<file path="src/rtl/seg_shift_ctrl_if.sv">
// rtl/seg_shift_ctrl_if.sv - segment-chain controller bus: image/start in, serial chain and status out
interface seg_shift_ctrl_if;
  logic [63:0] seg_txt;
  logic        start;
  logic        flash;
  logic        seg_clk;
  logic        seg_sout;
  logic        seg_latch;
  logic        busy;
  logic        done;

  modport master (
    output seg_txt, start,
    input  flash, seg_clk, seg_sout, seg_latch, busy, done
  );

  modport slave (
    input  seg_txt, start,
    output flash, seg_clk, seg_sout, seg_latch, busy, done
  );
endinterface

</file>
<file path="src/rtl/seg_shift_ctrl.sv">
// rtl/seg_shift_ctrl.sv - 64-bit segment image serializer with latch pulse and blink clock
// Optional feature macro: SEG_AUTO_REFRESH_EN (resend the image whenever it changes).
module seg_shift_ctrl #(
  parameter int CLK_DIV = 2,
  parameter int FLASH_W = 24
) (
  input  logic             clk,
  input  logic             rst_n,
  seg_shift_ctrl_if.slave  bus
);

  localparam int DIV_W = (2 * CLK_DIV > 2) ? $clog2(2 * CLK_DIV) : 1;
  localparam logic [DIV_W-1:0]   DIV_ONE    = 1;
  localparam logic [DIV_W-1:0]   HALF       = CLK_DIV;
  localparam logic [DIV_W-1:0]   BIT_LAST   = 2 * CLK_DIV - 1;
  localparam logic [DIV_W-1:0]   LATCH_LAST = CLK_DIV - 1;
  localparam logic [FLASH_W-1:0] FLASH_ONE  = 1;

  typedef enum logic [1:0] {
    IDLE  = 2'd0,
    SHIFT = 2'd1,
    LATCH = 2'd2
  } state_e;

  state_e             state_q, state_d;
  logic [63:0]        shadow_q, shadow_d;
  logic [5:0]         bit_cnt_q, bit_cnt_d;
  logic [DIV_W-1:0]   div_q, div_d;
  logic [FLASH_W-1:0] flash_cnt_q, flash_cnt_d;
  logic               seg_clk_q, seg_clk_d;
  logic               seg_sout_q, seg_sout_d;
  logic               seg_latch_q, seg_latch_d;
  logic               busy_q, busy_d;
  logic               done_q, done_d;
  logic               start_req;
  logic               frame_go;

`ifdef SEG_AUTO_REFRESH_EN
  logic [63:0] last_q, last_d;
  logic        pending_q, pending_d;

  assign start_req = bus.start | pending_q;

  // The compare register tracks what was actually captured, so a change
  // arriving mid-frame leaves pending set and triggers the next frame.
  always_comb begin
    last_d    = last_q;
    pending_d = pending_q | (bus.seg_txt != last_q);
    if (frame_go) begin
      last_d    = bus.seg_txt;
      pending_d = 1'b0;
    end
  end

  always_ff @(posedge clk or negedge rst_n) begin
    if (!rst_n) begin
      last_q    <= '0;
      pending_q <= 1'b0;
    end else begin
      last_q    <= last_d;
      pending_q <= pending_d;
    end
  end
`else
  assign start_req = bus.start;
`endif

  assign frame_go = (state_q == IDLE) && start_req;

  always_comb begin
    state_d     = state_q;
    shadow_d    = shadow_q;
    bit_cnt_d   = bit_cnt_q;
    div_d       = div_q;
    flash_cnt_d = flash_cnt_q + FLASH_ONE;

    case (state_q)
      IDLE: begin
        if (frame_go) begin
          state_d   = SHIFT;
          shadow_d  = bus.seg_txt;
          bit_cnt_d = 6'd0;
          div_d     = '0;
        end
      end
      SHIFT: begin
        if (div_q == BIT_LAST) begin
          div_d     = '0;
          shadow_d  = {shadow_q[62:0], 1'b0};
          bit_cnt_d = bit_cnt_q + 6'd1;
          if (bit_cnt_q == 6'd63) begin
            state_d = LATCH;
          end
        end else begin
          div_d = div_q + DIV_ONE;
        end
      end
      LATCH: begin
        if (div_q == LATCH_LAST) begin
          div_d   = '0;
          state_d = IDLE;
        end else begin
          div_d = div_q + DIV_ONE;
        end
      end
      default: begin
        state_d = IDLE;
        div_d   = '0;
      end
    endcase

    // Outputs are decoded from next-state values so that every pin is a flop
    // yet still lines up with the cycle the state actually occupies.
    seg_clk_d   = (state_d == SHIFT) && (div_d >= HALF);
    seg_sout_d  = (state_d == SHIFT) && shadow_d[63];
    seg_latch_d = (state_d == LATCH);
    busy_d      = (state_d != IDLE);
    done_d      = (state_q == LATCH) && (state_d == IDLE);
  end

  always_ff @(posedge clk or negedge rst_n) begin
    if (!rst_n) begin
      state_q     <= IDLE;
      shadow_q    <= '0;
      bit_cnt_q   <= '0;
      div_q       <= '0;
      flash_cnt_q <= '0;
      seg_clk_q   <= 1'b0;
      seg_sout_q  <= 1'b0;
      seg_latch_q <= 1'b0;
      busy_q      <= 1'b0;
      done_q      <= 1'b0;
    end else begin
      state_q     <= state_d;
      shadow_q    <= shadow_d;
      bit_cnt_q   <= bit_cnt_d;
      div_q       <= div_d;
      flash_cnt_q <= flash_cnt_d;
      seg_clk_q   <= seg_clk_d;
      seg_sout_q  <= seg_sout_d;
      seg_latch_q <= seg_latch_d;
      busy_q      <= busy_d;
      done_q      <= done_d;
    end
  end

  assign bus.flash     = flash_cnt_q[FLASH_W-1];
  assign bus.seg_clk   = seg_clk_q;
  assign bus.seg_sout  = seg_sout_q;
  assign bus.seg_latch = seg_latch_q;
  assign bus.busy      = busy_q;
  assign bus.done      = done_q;

endmodule

</file>
<file path="src/flat_wrapper.sv">
// flat-port wrapper written by rule: the top's interface ports become plain ports
module seg_shift_ctrl_flat 
#(
  parameter int CLK_DIV = 2,
  parameter int FLASH_W = 24
)
  (clk, rst_n, bus_seg_txt, bus_start, bus_flash, bus_seg_clk, bus_seg_sout, bus_seg_latch, bus_busy, bus_done);
  seg_shift_ctrl_if bus_i ();
  input  logic clk;
  input  logic rst_n;
  input wire logic [$bits(bus_i.seg_txt)-1:0] bus_seg_txt;
  input wire logic [$bits(bus_i.start)-1:0] bus_start;
  output wire logic [$bits(bus_i.flash)-1:0] bus_flash;
  output wire logic [$bits(bus_i.seg_clk)-1:0] bus_seg_clk;
  output wire logic [$bits(bus_i.seg_sout)-1:0] bus_seg_sout;
  output wire logic [$bits(bus_i.seg_latch)-1:0] bus_seg_latch;
  output wire logic [$bits(bus_i.busy)-1:0] bus_busy;
  output wire logic [$bits(bus_i.done)-1:0] bus_done;
  assign bus_i.seg_txt = bus_seg_txt;
  assign bus_i.start = bus_start;
  assign bus_flash = bus_i.flash;
  assign bus_seg_clk = bus_i.seg_clk;
  assign bus_seg_sout = bus_i.seg_sout;
  assign bus_seg_latch = bus_i.seg_latch;
  assign bus_busy = bus_i.busy;
  assign bus_done = bus_i.done;
  seg_shift_ctrl #(.CLK_DIV(CLK_DIV), .FLASH_W(FLASH_W)) u_core (.clk(clk), .rst_n(rst_n), .bus(bus_i));
endmodule
</file>
<file path="config.mk">
export PLATFORM = asap7
export DESIGN_NAME = seg_shift_ctrl_flat
export DESIGN_NICKNAME = d
export VERILOG_FILES = /design/src/rtl/seg_shift_ctrl_if.sv /design/src/rtl/seg_shift_ctrl.sv /design/src/flat_wrapper.sv
export SDC_FILE = /design/constraint.sdc
export NUM_CORES = 1
export LEC_CHECK = 0
export ABC_AREA = 1
export BUFFER_PORTS_ARGS = -buffer_cell BUFx2_ASAP7_75t_R
export CORE_MARGIN = 1
export CORE_UTILIZATION = 45
export CORNER = TC
export CTS_CLUSTER_SIZE = 8
export DETAILED_ROUTE_END_ITERATION = 16
export PLACE_DENSITY_LB_ADDON = 0.3
export SKIP_CTS_REPAIR_TIMING = 1
export SYNTH_ARGS = -nofsm -noshare
export SYNTH_HDL_FRONTEND = slang
export SYNTH_SLANG_ARGS = --single-unit
</file>
<file path="constraint.sdc">
# times in ps, capacitances in fF
create_clock -name clk -period 437 [get_ports clk]
set_input_delay 87.4 -clock clk [delete_from_list [all_inputs] [get_ports clk]]
set_output_delay 87.4 -clock clk [all_outputs]
set_load 10 [all_outputs]
</file>
==> impl_metrics.env, run 1 <==
export IMPL_syn_area_um2=73.60
export IMPL_setup_violations=0
export IMPL_clock_sinks=102
export IMPL_dieWidth_um=14.79
export IMPL_yosys_area_top_type="DFFASRHQNx1"
export IMPL_cp_arrival_ps=387
export IMPL_place_congestion=0.5631
export IMPL_nNetsFinal=700
export IMPL_nFillCells=815
export IMPL_cts_max_level=3
export IMPL_grt_start_max_net_pins=66
export IMPL_synthFlopType="DFFASRHQNx1"
export IMPL_viasPerCell=6.392
export IMPL_final_area_um2=85.15
export IMPL_p_per_area_nw_per_um2=3757
export IMPL_worst_slew_pin_slew_ps=229.7
export IMPL_ys_seq_area_frac=0.5254
export IMPL_routed_wl_mm=1.270
export IMPL_drtPass1Iterations=4
export IMPL_cts_path_max_buffers=2
export IMPL_hold_path_class="input port to flop"
export IMPL_start_util=0.4551
export IMPL_synthDistinctLibCells=33
export IMPL_cts_root_buf="BUFx4"
export IMPL_ioPinCount=73
export IMPL_finClkSkew_ps=4.385
export IMPL_synthArstFlopShare=1.000
export IMPL_fin_hold_ws_ps=39.61
export IMPL_timing_setup_tns_ps=0
export IMPL_grt_pass1_vias=4467
export IMPL_num_rows=47
export IMPL_place_area_um2=83.66
export IMPL_final_cell_mix="DFFASRHQNx1 (102), TIEHIx1 (102), INVx1 (96), NOR2x1 (93), BUFx2 (73)"
export IMPL_portBuffers=72
export IMPL_power_total_mw=0.3199
export IMPL_area_growth_syn_to_layout_pct=15.69
export IMPL_max_slew_margin=0.2822
export IMPL_synth_top_area_frac=0.5254
export IMPL_die_area_um2=218.7
export IMPL_max_freq_mhz=3041
export IMPL_period_needed_ps=328.8
export IMPL_ant_nets=0
export IMPL_maxCapViolCount=0
export IMPL_detail_route_wl_per_cell_um=1.740
export IMPL_synthTopCellsByArea="DFFASRHQNx1 (53%), AO221x1 (12%), NOR2x1 (11%), INVx1 (5.7%), XOR2x2 (3.3%)"
export IMPL_leakage_nw=53.57
export IMPL_grt_ovfl_total=0
export IMPL_vias=4666
export IMPL_path_max_fanout=64
export IMPL_diodes=0
export IMPL_cp_required_ps=495
export IMPL_fin_crit_sh=0.7525
export IMPL_rsz0062_at_grt="false"
export IMPL_final_max_slew_viol_count=0
export IMPL_final_hold_violation_count=0
export IMPL_ir_drop_uv=1305
export IMPL_core_area_um2=161.7
export IMPL_synth_seq_cells=102
export IMPL_synthCells=466
export IMPL_critPathLaunchType="flop"
export IMPL_die_y_um=14.79
export IMPL_ys_warn_count=1
export IMPL_path_class="flop to flop"
export IMPL_cts_buffers_inserted=9
export IMPL_syn_avg_cell_area_um2=0.1579
export IMPL_drc_errors=0
export IMPL_cts_tree="built"
export IMPL_outcome="completed"
export IMPL_grt_pass1_wl_mm=2.093
export IMPL_path_clk_slew_ps=27
export IMPL_track_usage=0.07491
export IMPL_drt_iter0_markers=217
export IMPL_insertion_delay_ps=66
export IMPL_hpwl_um=878.5
export IMPL_crit_path_end_kind="flop"
export IMPL_final_layout_size_suffix_gt1_frac=0.2044
## logic make-up (layout without fill, tap and decap cells)
kind of cell | count (synthesis) | in the layout | synth area share
buffers and inverters | 120 | 189 | 0.09845
AND/OR/NAND/NOR | 137 | 137 | 0.1743
XOR/XNOR | 17 | 17 | 0.03704
other | 1 | 102 | 0.0005943
AO/OA/AOI/OAI | 89 | 89 | 0.1642
flip-flops | 102 | 102 | 0.5254
## report_power, final
group          switching (mW)  total [mW]  internal (mW)
clock network          0.0829       0.141         0.0579
logic                  0.0148      0.0231        0.00831
registers                   0       0.156          0.156
## flip-flops by register name, summed over array words and instances, names as in the netlist
name                  flops
u_core.bus.seg_latch      1
u_core.bit_cnt_q          6
u_core.bus.seg_sout       1
u_core.shadow_q          64
u_core.bus.done           1
u_core.bus.busy           1
u_core.flash_cnt_q       24
u_core.div_q              2
u_core.state_q            1
u_core.bus.seg_clk        1
## critical path, cell delays in order, from the launching register on
cell and delay, ps:
DFFASRHQNx1 82, INVx4 19, NOR2x2 20, NAND2x2 22, BUFx6f 42, NOR2x1 31, AO221x1 38
## metrics by stage
step | instances | setup slack (ps) | utilization
floorplan | 567 | 170.7 | -
global placement | 716 | 129.6 | 0.5173
detailed placement | 716 | 127.9 | 0.5173
CTS | 730 | 136.3 | 0.5265
global route | 730 | 117.2 | 0.5265
finish | 730 | 108.2 | 0.5265
## cells in the mapped netlist (2+ instances only)
cell	instances
NAND2x2	2
XOR2x2	15
BUFx12f	6
AND2x2	10
OA21x2	4
DFFASRHQNx1	102
NOR2x1	93
AOI21x1	7
AND3x1	7
NAND3x1	6
BUFx2	8
BUFx3	6
OAI21x1	5
NOR2x2	2
AO221x1	62
OR2x2	2
INVx1	96
NAND2x1	10
AO21x1	7
NOR3x1	2
XNOR2x2	2
## area by class of cell
type / count / area [um^2] / share of cell area
clock buffers: 13 / 1.414 / 0.01661
clock inverters: 1 / 0.07290 / 0.0008562
inverters: 99 / 4.418 / 0.05188
multi-input cells: 243 / 27.64 / 0.3247
flip-flops and latches: 102 / 38.67 / 0.4541
well taps: 94 / 2.741 / 0.03219
tie cells: 102 / 4.461 / 0.05240
repair buffers: 76 / 5.730 / 0.06729
## final timing paths
check                      slack [ps]             startpoint                     end  depth (start not counted)
min reg2reg                        58  u_core.flash_cnt_q[0]   u_core.flash_cnt_q[0]                          0
max                               108   u_core.bus.seg_latch     u_core.shadow_q[54]                          6
max reg2reg                       108   u_core.bus.seg_latch     u_core.shadow_q[54]                          6
max in group asynchronous         271                  rst_n  u_core.flash_cnt_q[17]                          2
min                                40         bus_seg_txt[0]      u_core.shadow_q[0]                          2
min in group asynchronous          42                  rst_n     u_core.shadow_q[33]                          1
## metal layers
metal,GRT usage,vias up,routed length (um)
M1,-,1748,-
M5,0.02075,0,42
M6,0,0,0
M2,0.1704,2601,478
M7,0,-,0
M3,0.1458,269,619
M4,0.03156,48,130
Note: power is estimated with default switching activity, not from simulation.
==> run 2, diff against run 1 <==
==> constraint.sdc (replaced) <==
# times in ps, capacitances in fF
create_clock -name clk -period 330 [get_ports clk]
set_input_delay 66 -clock clk [delete_from_list [all_inputs] [get_ports clk]]
set_output_delay 66 -clock clk [all_outputs]
set_load 10 [all_outputs]
==> impl_metrics.env, run 2 (synthesized netlist as in run 1, its figures left out) <==
export IMPL_final_layout_size_suffix_gt1_frac=0.2094
export IMPL_path_class="flop to flop"
export IMPL_worst_slew_pin_slew_ps=203.1
export IMPL_cts_max_level=3
export IMPL_rr_worst_depth=6
export IMPL_fin_crit_sh=0.9583
export IMPL_insertion_delay_ps=67
export IMPL_wl_m4_um=126
export IMPL_grt_pass1_vias=4483
export IMPL_finClkSkew_ps=4.988
export IMPL_die_y_um=14.79
export IMPL_cts_root_buf="BUFx4"
export IMPL_max_slew_margin=0.3652
export IMPL_core_area_um2=161.7
export IMPL_rrSetupSlack_ps=14
export IMPL_p_int_mw=0.2965
export IMPL_outcome="completed"
export IMPL_path_max_fanout=64
export IMPL_detail_route_wl_per_cell_um=1.748
export IMPL_ff_latch_area_um2=38.67
export IMPL_m3_length_um=610
export IMPL_p_sw_frac=0.3230
export IMPL_dieWidth_um=14.79
export IMPL_ioPinCount=73
export IMPL_clock_sinks=102
export IMPL_top_register="u_core.shadow_q"
export IMPL_diodes=0
export IMPL_area_growth_syn_to_layout_pct=16.62
export IMPL_setup_violations=0
export IMPL_rr_endpoint="u_core.shadow_q[58]"
export IMPL_ant_nets=0
export IMPL_p_per_area_nw_per_um2=5104
export IMPL_rsz0062_at_grt="false"
export IMPL_place_congestion=0.5620
export IMPL_final_hold_violation_count=0
export IMPL_largest_reg_flops=64
export IMPL_num_rows=47
export IMPL_start_util=0.4551
export IMPL_use_m4=0.02344
export IMPL_period_needed_ps=316.2
export IMPL_drt_iter0_markers=282
export IMPL_timing_setup_tns_ps=0
export IMPL_grtUsagem2=0.1718
export IMPL_critPathLaunchType="flop"
export IMPL_clockPowerShare=0.459
export IMPL_final_area_um2=85.83
export IMPL_place_area_um2=84.13
export IMPL_gr_max_usage_layer="M2"
export IMPL_hpwl_um=902.5
export IMPL_r2r_start="u_core.bus.seg_latch"
export IMPL_portBuffers=72
export IMPL_multiInputGateArea_um2=27.64
export IMPL_cp_required_ps=392
export IMPL_nFillCells=862
export IMPL_final_cell_mix="DFFASRHQNx1 (102), TIEHIx1 (102), INVx1 (96), NOR2x1 (93), BUFx2 (72)"
export IMPL_nNetsFinal=702
export IMPL_drc_errors=0
export IMPL_cp_arrival_ps=378
export IMPL_maxCapViolCount=0
export IMPL_drtPass1Iterations=4
export IMPL_grt_pass1_wl_mm=2.064
export IMPL_fin_hold_ws_ps=10.95
export IMPL_cts_path_max_buffers=2
export IMPL_grt_util_m3=0.1418
export IMPL_combPwrFrac=0.070
export IMPL_path_clk_slew_ps=31
export IMPL_m2Wirelength_um=486
export IMPL_leakage_nw=55.22
export IMPL_ir_drop_uv=1943
export IMPL_routed_wl_mm=1.283
export IMPL_cts_buffers_inserted=9
export IMPL_vias=4709
export IMPL_p_seq_frac=0.471
export IMPL_crit_path_end_kind="flop"
export IMPL_max_freq_mhz=3162
export IMPL_grt_ovfl_total=0
export IMPL_power_switching_mw=0.1415
export IMPL_die_area_um2=218.7
export IMPL_top_regs="u_core.shadow_q x64, u_core.flash_cnt_q x24, u_core.bit_cnt_q x6"
export IMPL_cts_tree="built"
export IMPL_grt_start_max_net_pins=66
export IMPL_track_usage=0.07428
export IMPL_final_max_slew_viol_count=0
export IMPL_hold_path_class="input port to asynchronous set/reset pin"
export IMPL_viasPerCell=6.416
==> run 2: changes by cell type in the layout (fill, tap and decap cells not counted) <==
cell / previous run / this run
INVx4: 1 / 2
BUFx2: 73 / 72
BUFx3: 3 / 1
BUFx10: 0 / 1
BUFx6f: 2 / 5
INVx5: 0 / 2
==> run 2: cell type report <==
type	count	area share
multi-input cells	243	0.3221
well taps	94	0.03193
tie cells	102	0.05198
clock buffers	12	0.01563
flip-flops and latches	102	0.4505
repair buffers	78	0.07219
inverters	99	0.05147
clock inverters	4	0.004247
==> run 2: power groups by stage <==
stage / combinational (mW) / sequential, mW / clock [mW]
final: 0.0306 / 0.206 / 0.201
after global routing: 0.0331 / 0.206 / 0.216
after CTS: 0.0305 / 0.206 / 0.205
after detailed placement: 0.0305 / 0.214 / 0
after global placement: 0.0305 / 0.214 / 0
after floorplan: 0.00829 / 0.214 / 0
==> run 2: how the worst max path moves through the flow <==
stage                                    start                  end  slack, ps
final                     u_core.bus.seg_latch  u_core.shadow_q[58]         14
after global routing      u_core.bus.seg_latch  u_core.shadow_q[32]         36
after CTS                 u_core.bus.seg_latch  u_core.bit_cnt_q[3]         46
after detailed placement  u_core.bus.seg_latch  u_core.shadow_q[35]         50
after global placement    u_core.bus.seg_latch  u_core.bit_cnt_q[3]         57
after floorplan           u_core.bus.seg_latch  u_core.shadow_q[10]         64
==> run 2: critical path: stages, from the launching register on <==
cell	delay, ps
DFFASRHQNx1	82
INVx4	20
NOR2x2	20
NAND2x2	22
BUFx10	36
NOR2x1	31
AO221x1	37
==> run 2: metal layers <==
layer / up-vias / share of wire
M2: 2624 / 0.38
M4: 53 / 0.098
M3: 278 / 0.48
M5: 0 / 0.046
M6: 0 / 0
M1: 1754 / -
M7: - / 0
==> run 2: through the flow <==
step | setup WS [ps] | util | instances | total power [mW]
floorplan | 63.67 | - | 567 | 0.2220
global placement | 56.64 | 0.5202 | 718 | 0.2442
detailed placement | 50.40 | 0.5202 | 718 | 0.2441
CTS | 45.61 | 0.5307 | 734 | 0.4416
global route | 35.91 | 0.5307 | 734 | 0.4554
finish | 13.76 | 0.5307 | 734 | 0.4381
==> run 3, diff against run 2 <==
--- a/config.mk
+++ b/config.mk
@@ -5,7 +5,6 @@
 export SDC_FILE = /design/constraint.sdc
 export NUM_CORES = 1
 export LEC_CHECK = 0
-export ABC_AREA = 1
 export BUFFER_PORTS_ARGS = -buffer_cell BUFx2_ASAP7_75t_R
 export CORE_MARGIN = 1
 export CORE_UTILIZATION = 45
==> impl_metrics.env, run 3 <==
export IMPL_cts_tree="built"
export IMPL_grt_pass1_vias=4414
export IMPL_routed_wl_mm=1.212
export IMPL_core_area_um2=144.3
export IMPL_ioPinCount=73
export IMPL_start_util=0.4661
export IMPL_top_regs="u_core.shadow_q x64, u_core.flash_cnt_q x24, u_core.bit_cnt_q x6"
export IMPL_rrSetupSlack_ps=25
export IMPL_timing_setup_tns_ps=0
export IMPL_yosysMostFrequentCell="DFFASRHQNx1"
export IMPL_rsz0062_at_grt="false"
export IMPL_synthDistinctLibCells=24
export IMPL_crit_path_end_kind="flop"
export IMPL_drt_iter0_markers=187
export IMPL_insertion_delay_ps=64
export IMPL_final_max_slew_viol_count=0
export IMPL_synthArstFlopShare=1.000
export IMPL_synth_top_area_frac=0.5748
export IMPL_rr_worst_depth=5
export IMPL_synthTopCellsByArea="DFFASRHQNx1 (57%), AO32x1 (11%), AO21x1 (8.7%), INVx1 (4.7%), XOR2x2 (4.1%)"
export IMPL_cp_required_ps=378
export IMPL_cp_arrival_ps=353
export IMPL_final_hold_violation_count=0
export IMPL_final_layout_size_suffix_gt1_frac=0.2399
export IMPL_cts_path_max_buffers=2
export IMPL_drtPass1Iterations=4
export IMPL_hpwl_um=813.5
export IMPL_top_register="u_core.shadow_q"
export IMPL_die_y_um=14.23
export IMPL_m3_length_um=579
export IMPL_ant_nets=0
export IMPL_cts_max_level=3
export IMPL_die_area_um2=202.4
export IMPL_wl_m4_um=134
export IMPL_track_usage=0.07746
export IMPL_max_slew_margin=0.6403
export IMPL_grt_start_max_net_pins=73
export IMPL_ys_seq_area_frac=0.5748
export IMPL_hold_path_class="input port to asynchronous set/reset pin"
export IMPL_finClkSkew_ps=4.090
export IMPL_worst_slew_pin_slew_ps=115.1
export IMPL_outcome="completed"
export IMPL_max_freq_mhz=3279
export IMPL_largest_reg_flops=64
export IMPL_period_needed_ps=305.0
export IMPL_vias=4638
export IMPL_ir_drop_uv=3765
export IMPL_cts_buffers_inserted=9
export IMPL_portBuffers=72
export IMPL_leakage_nw=51.14
export IMPL_drc_errors=0
export IMPL_grt_ovfl_total=0
export IMPL_syn_avg_cell_area_um2=0.1579
export IMPL_viasPerCell=6.781
export IMPL_num_rows=44
export IMPL_clock_sinks=102
export IMPL_grt_pass1_wl_mm=2.022
export IMPL_fin_crit_sh=0.9243
export IMPL_area_growth_syn_to_layout_pct=19.18
export IMPL_r2r_start="u_core.flash_cnt_q[5]"
export IMPL_detail_route_wl_per_cell_um=1.772
export IMPL_critPathLaunchType="flop"
export IMPL_dieWidth_um=14.23
export IMPL_m2Wirelength_um=444
export IMPL_nFillCells=736
export IMPL_synthCells=426
export IMPL_syn_area_um2=67.27
export IMPL_cts_root_buf="BUFx4"
export IMPL_p_per_area_nw_per_um2=14020
export IMPL_yosys_area_top_type="DFFASRHQNx1"
export IMPL_synth_seq_cells=102
export IMPL_rr_endpoint="u_core.flash_cnt_q[20]"
export IMPL_synthFlopType="DFFASRHQNx1"
export IMPL_final_util=0.5555
export IMPL_path_max_fanout=7
export IMPL_diodes=0
export IMPL_nNetsFinal=660
export IMPL_place_congestion=0.5505
export IMPL_maxCapViolCount=0
export IMPL_final_cell_mix="DFFASRHQNx1 (102), TIEHIx1 (102), INVx1 (73), BUFx2 (73), AO21x1 (67)"
export IMPL_setup_violations=0
export IMPL_path_clk_slew_ps=27
export IMPL_path_class="flop to flop"
export IMPL_ys_warn_count=1
export IMPL_synth_common_cells="DFFASRHQNx1 (102), INVx1 (73), AO21x1 (67), AO32x1 (61), BUFx2 (29)"
[run 3: worst max path at each step]
| stage | from | endpoint |
|---|---|---|
| 6_report | u_core.flash_cnt_q[5] | u_core.flash_cnt_q[20] |
| 5_1_grt | u_core.flash_cnt_q[5] | u_core.flash_cnt_q[20] |
| 4_1_cts | u_core.flash_cnt_q[5] | u_core.flash_cnt_q[20] |
| 3_5_place_dp | u_core.flash_cnt_q[5] | u_core.flash_cnt_q[20] |
| 3_3_place_gp | u_core.flash_cnt_q[5] | u_core.flash_cnt_q[20] |
| 2_1_floorplan | u_core.flash_cnt_q[0] | u_core.flash_cnt_q[20] |
[run 3: routing by layer]
| metal | share of wire | vias up | global-route usage |
|---|---|---|---|
| M7 | 0 | - | 0 |
| M6 | 0 | 0 | 0 |
| M5 | 0.045 | 0 | 0.03326 |
| M4 | 0.11 | 58 | 0.02686 |
| M3 | 0.48 | 323 | 0.1469 |
| M2 | 0.37 | 2535 | 0.1762 |
| M1 | - | 1722 | - |
[run 3: report_power, final]
group	total, mW	internal (mW)	leakage (nW)	switching, mW
clock	0.185	0.0768	1.76	0.109
sequential	0.525	0.478	16.5	0.0472
combinational	0.414	0.188	32.9	0.226
total	1.12	0.743	51.1	0.381
[run 3: logic make-up (layout without fill, tap and decap cells)]
logic type,count (synthesis),in the layout,synth area share
compound gates,151,151,0.2328
flops,102,102,0.5748
buf+inv,102,171,0.07889
simple gates,52,52,0.06979
xor+xnor,18,18,0.04313
other cells,1,102,0.0006502
[run 3: cell type report]
class                           count  area [um^2]  area share
Sequential cell                   102        38.67      0.4823
Tie cell                          102        4.461     0.05565
Timing Repair Buffer               84        6.546     0.08165
Tap cell                           88        2.566     0.03201
Multi-Input combinational cell    221        23.26      0.2901
Clock inverter                      1      0.07290   0.0009093
Clock buffer                       13        1.414     0.01764
Inverter                           73        3.193     0.03983
[run 3: per-stage QoR]
stage               worst slack (ps)  instances  power (mW)  hold slack (ps)  instance area [um^2]
finish                         24.99        684       1.124            4.754                 80.18
detailed placement             30.40        670      0.9455            57.95                 78.69
floorplan                      19.66        527      0.8929            44.84                 71.69
global route                   19.37        684       1.168            2.976                 80.18
global placement               35.12        670      0.9383            57.18                 78.69
CTS                            24.47        684       1.128            5.159                 80.18
[run 3: critical path: stages, from the launching register on]
cell	delay, ps
DFFASRHQNx1	72
OR4x1	46
OR3x1	41
OR3x2	50
OR4x1	44
XOR2x2	35
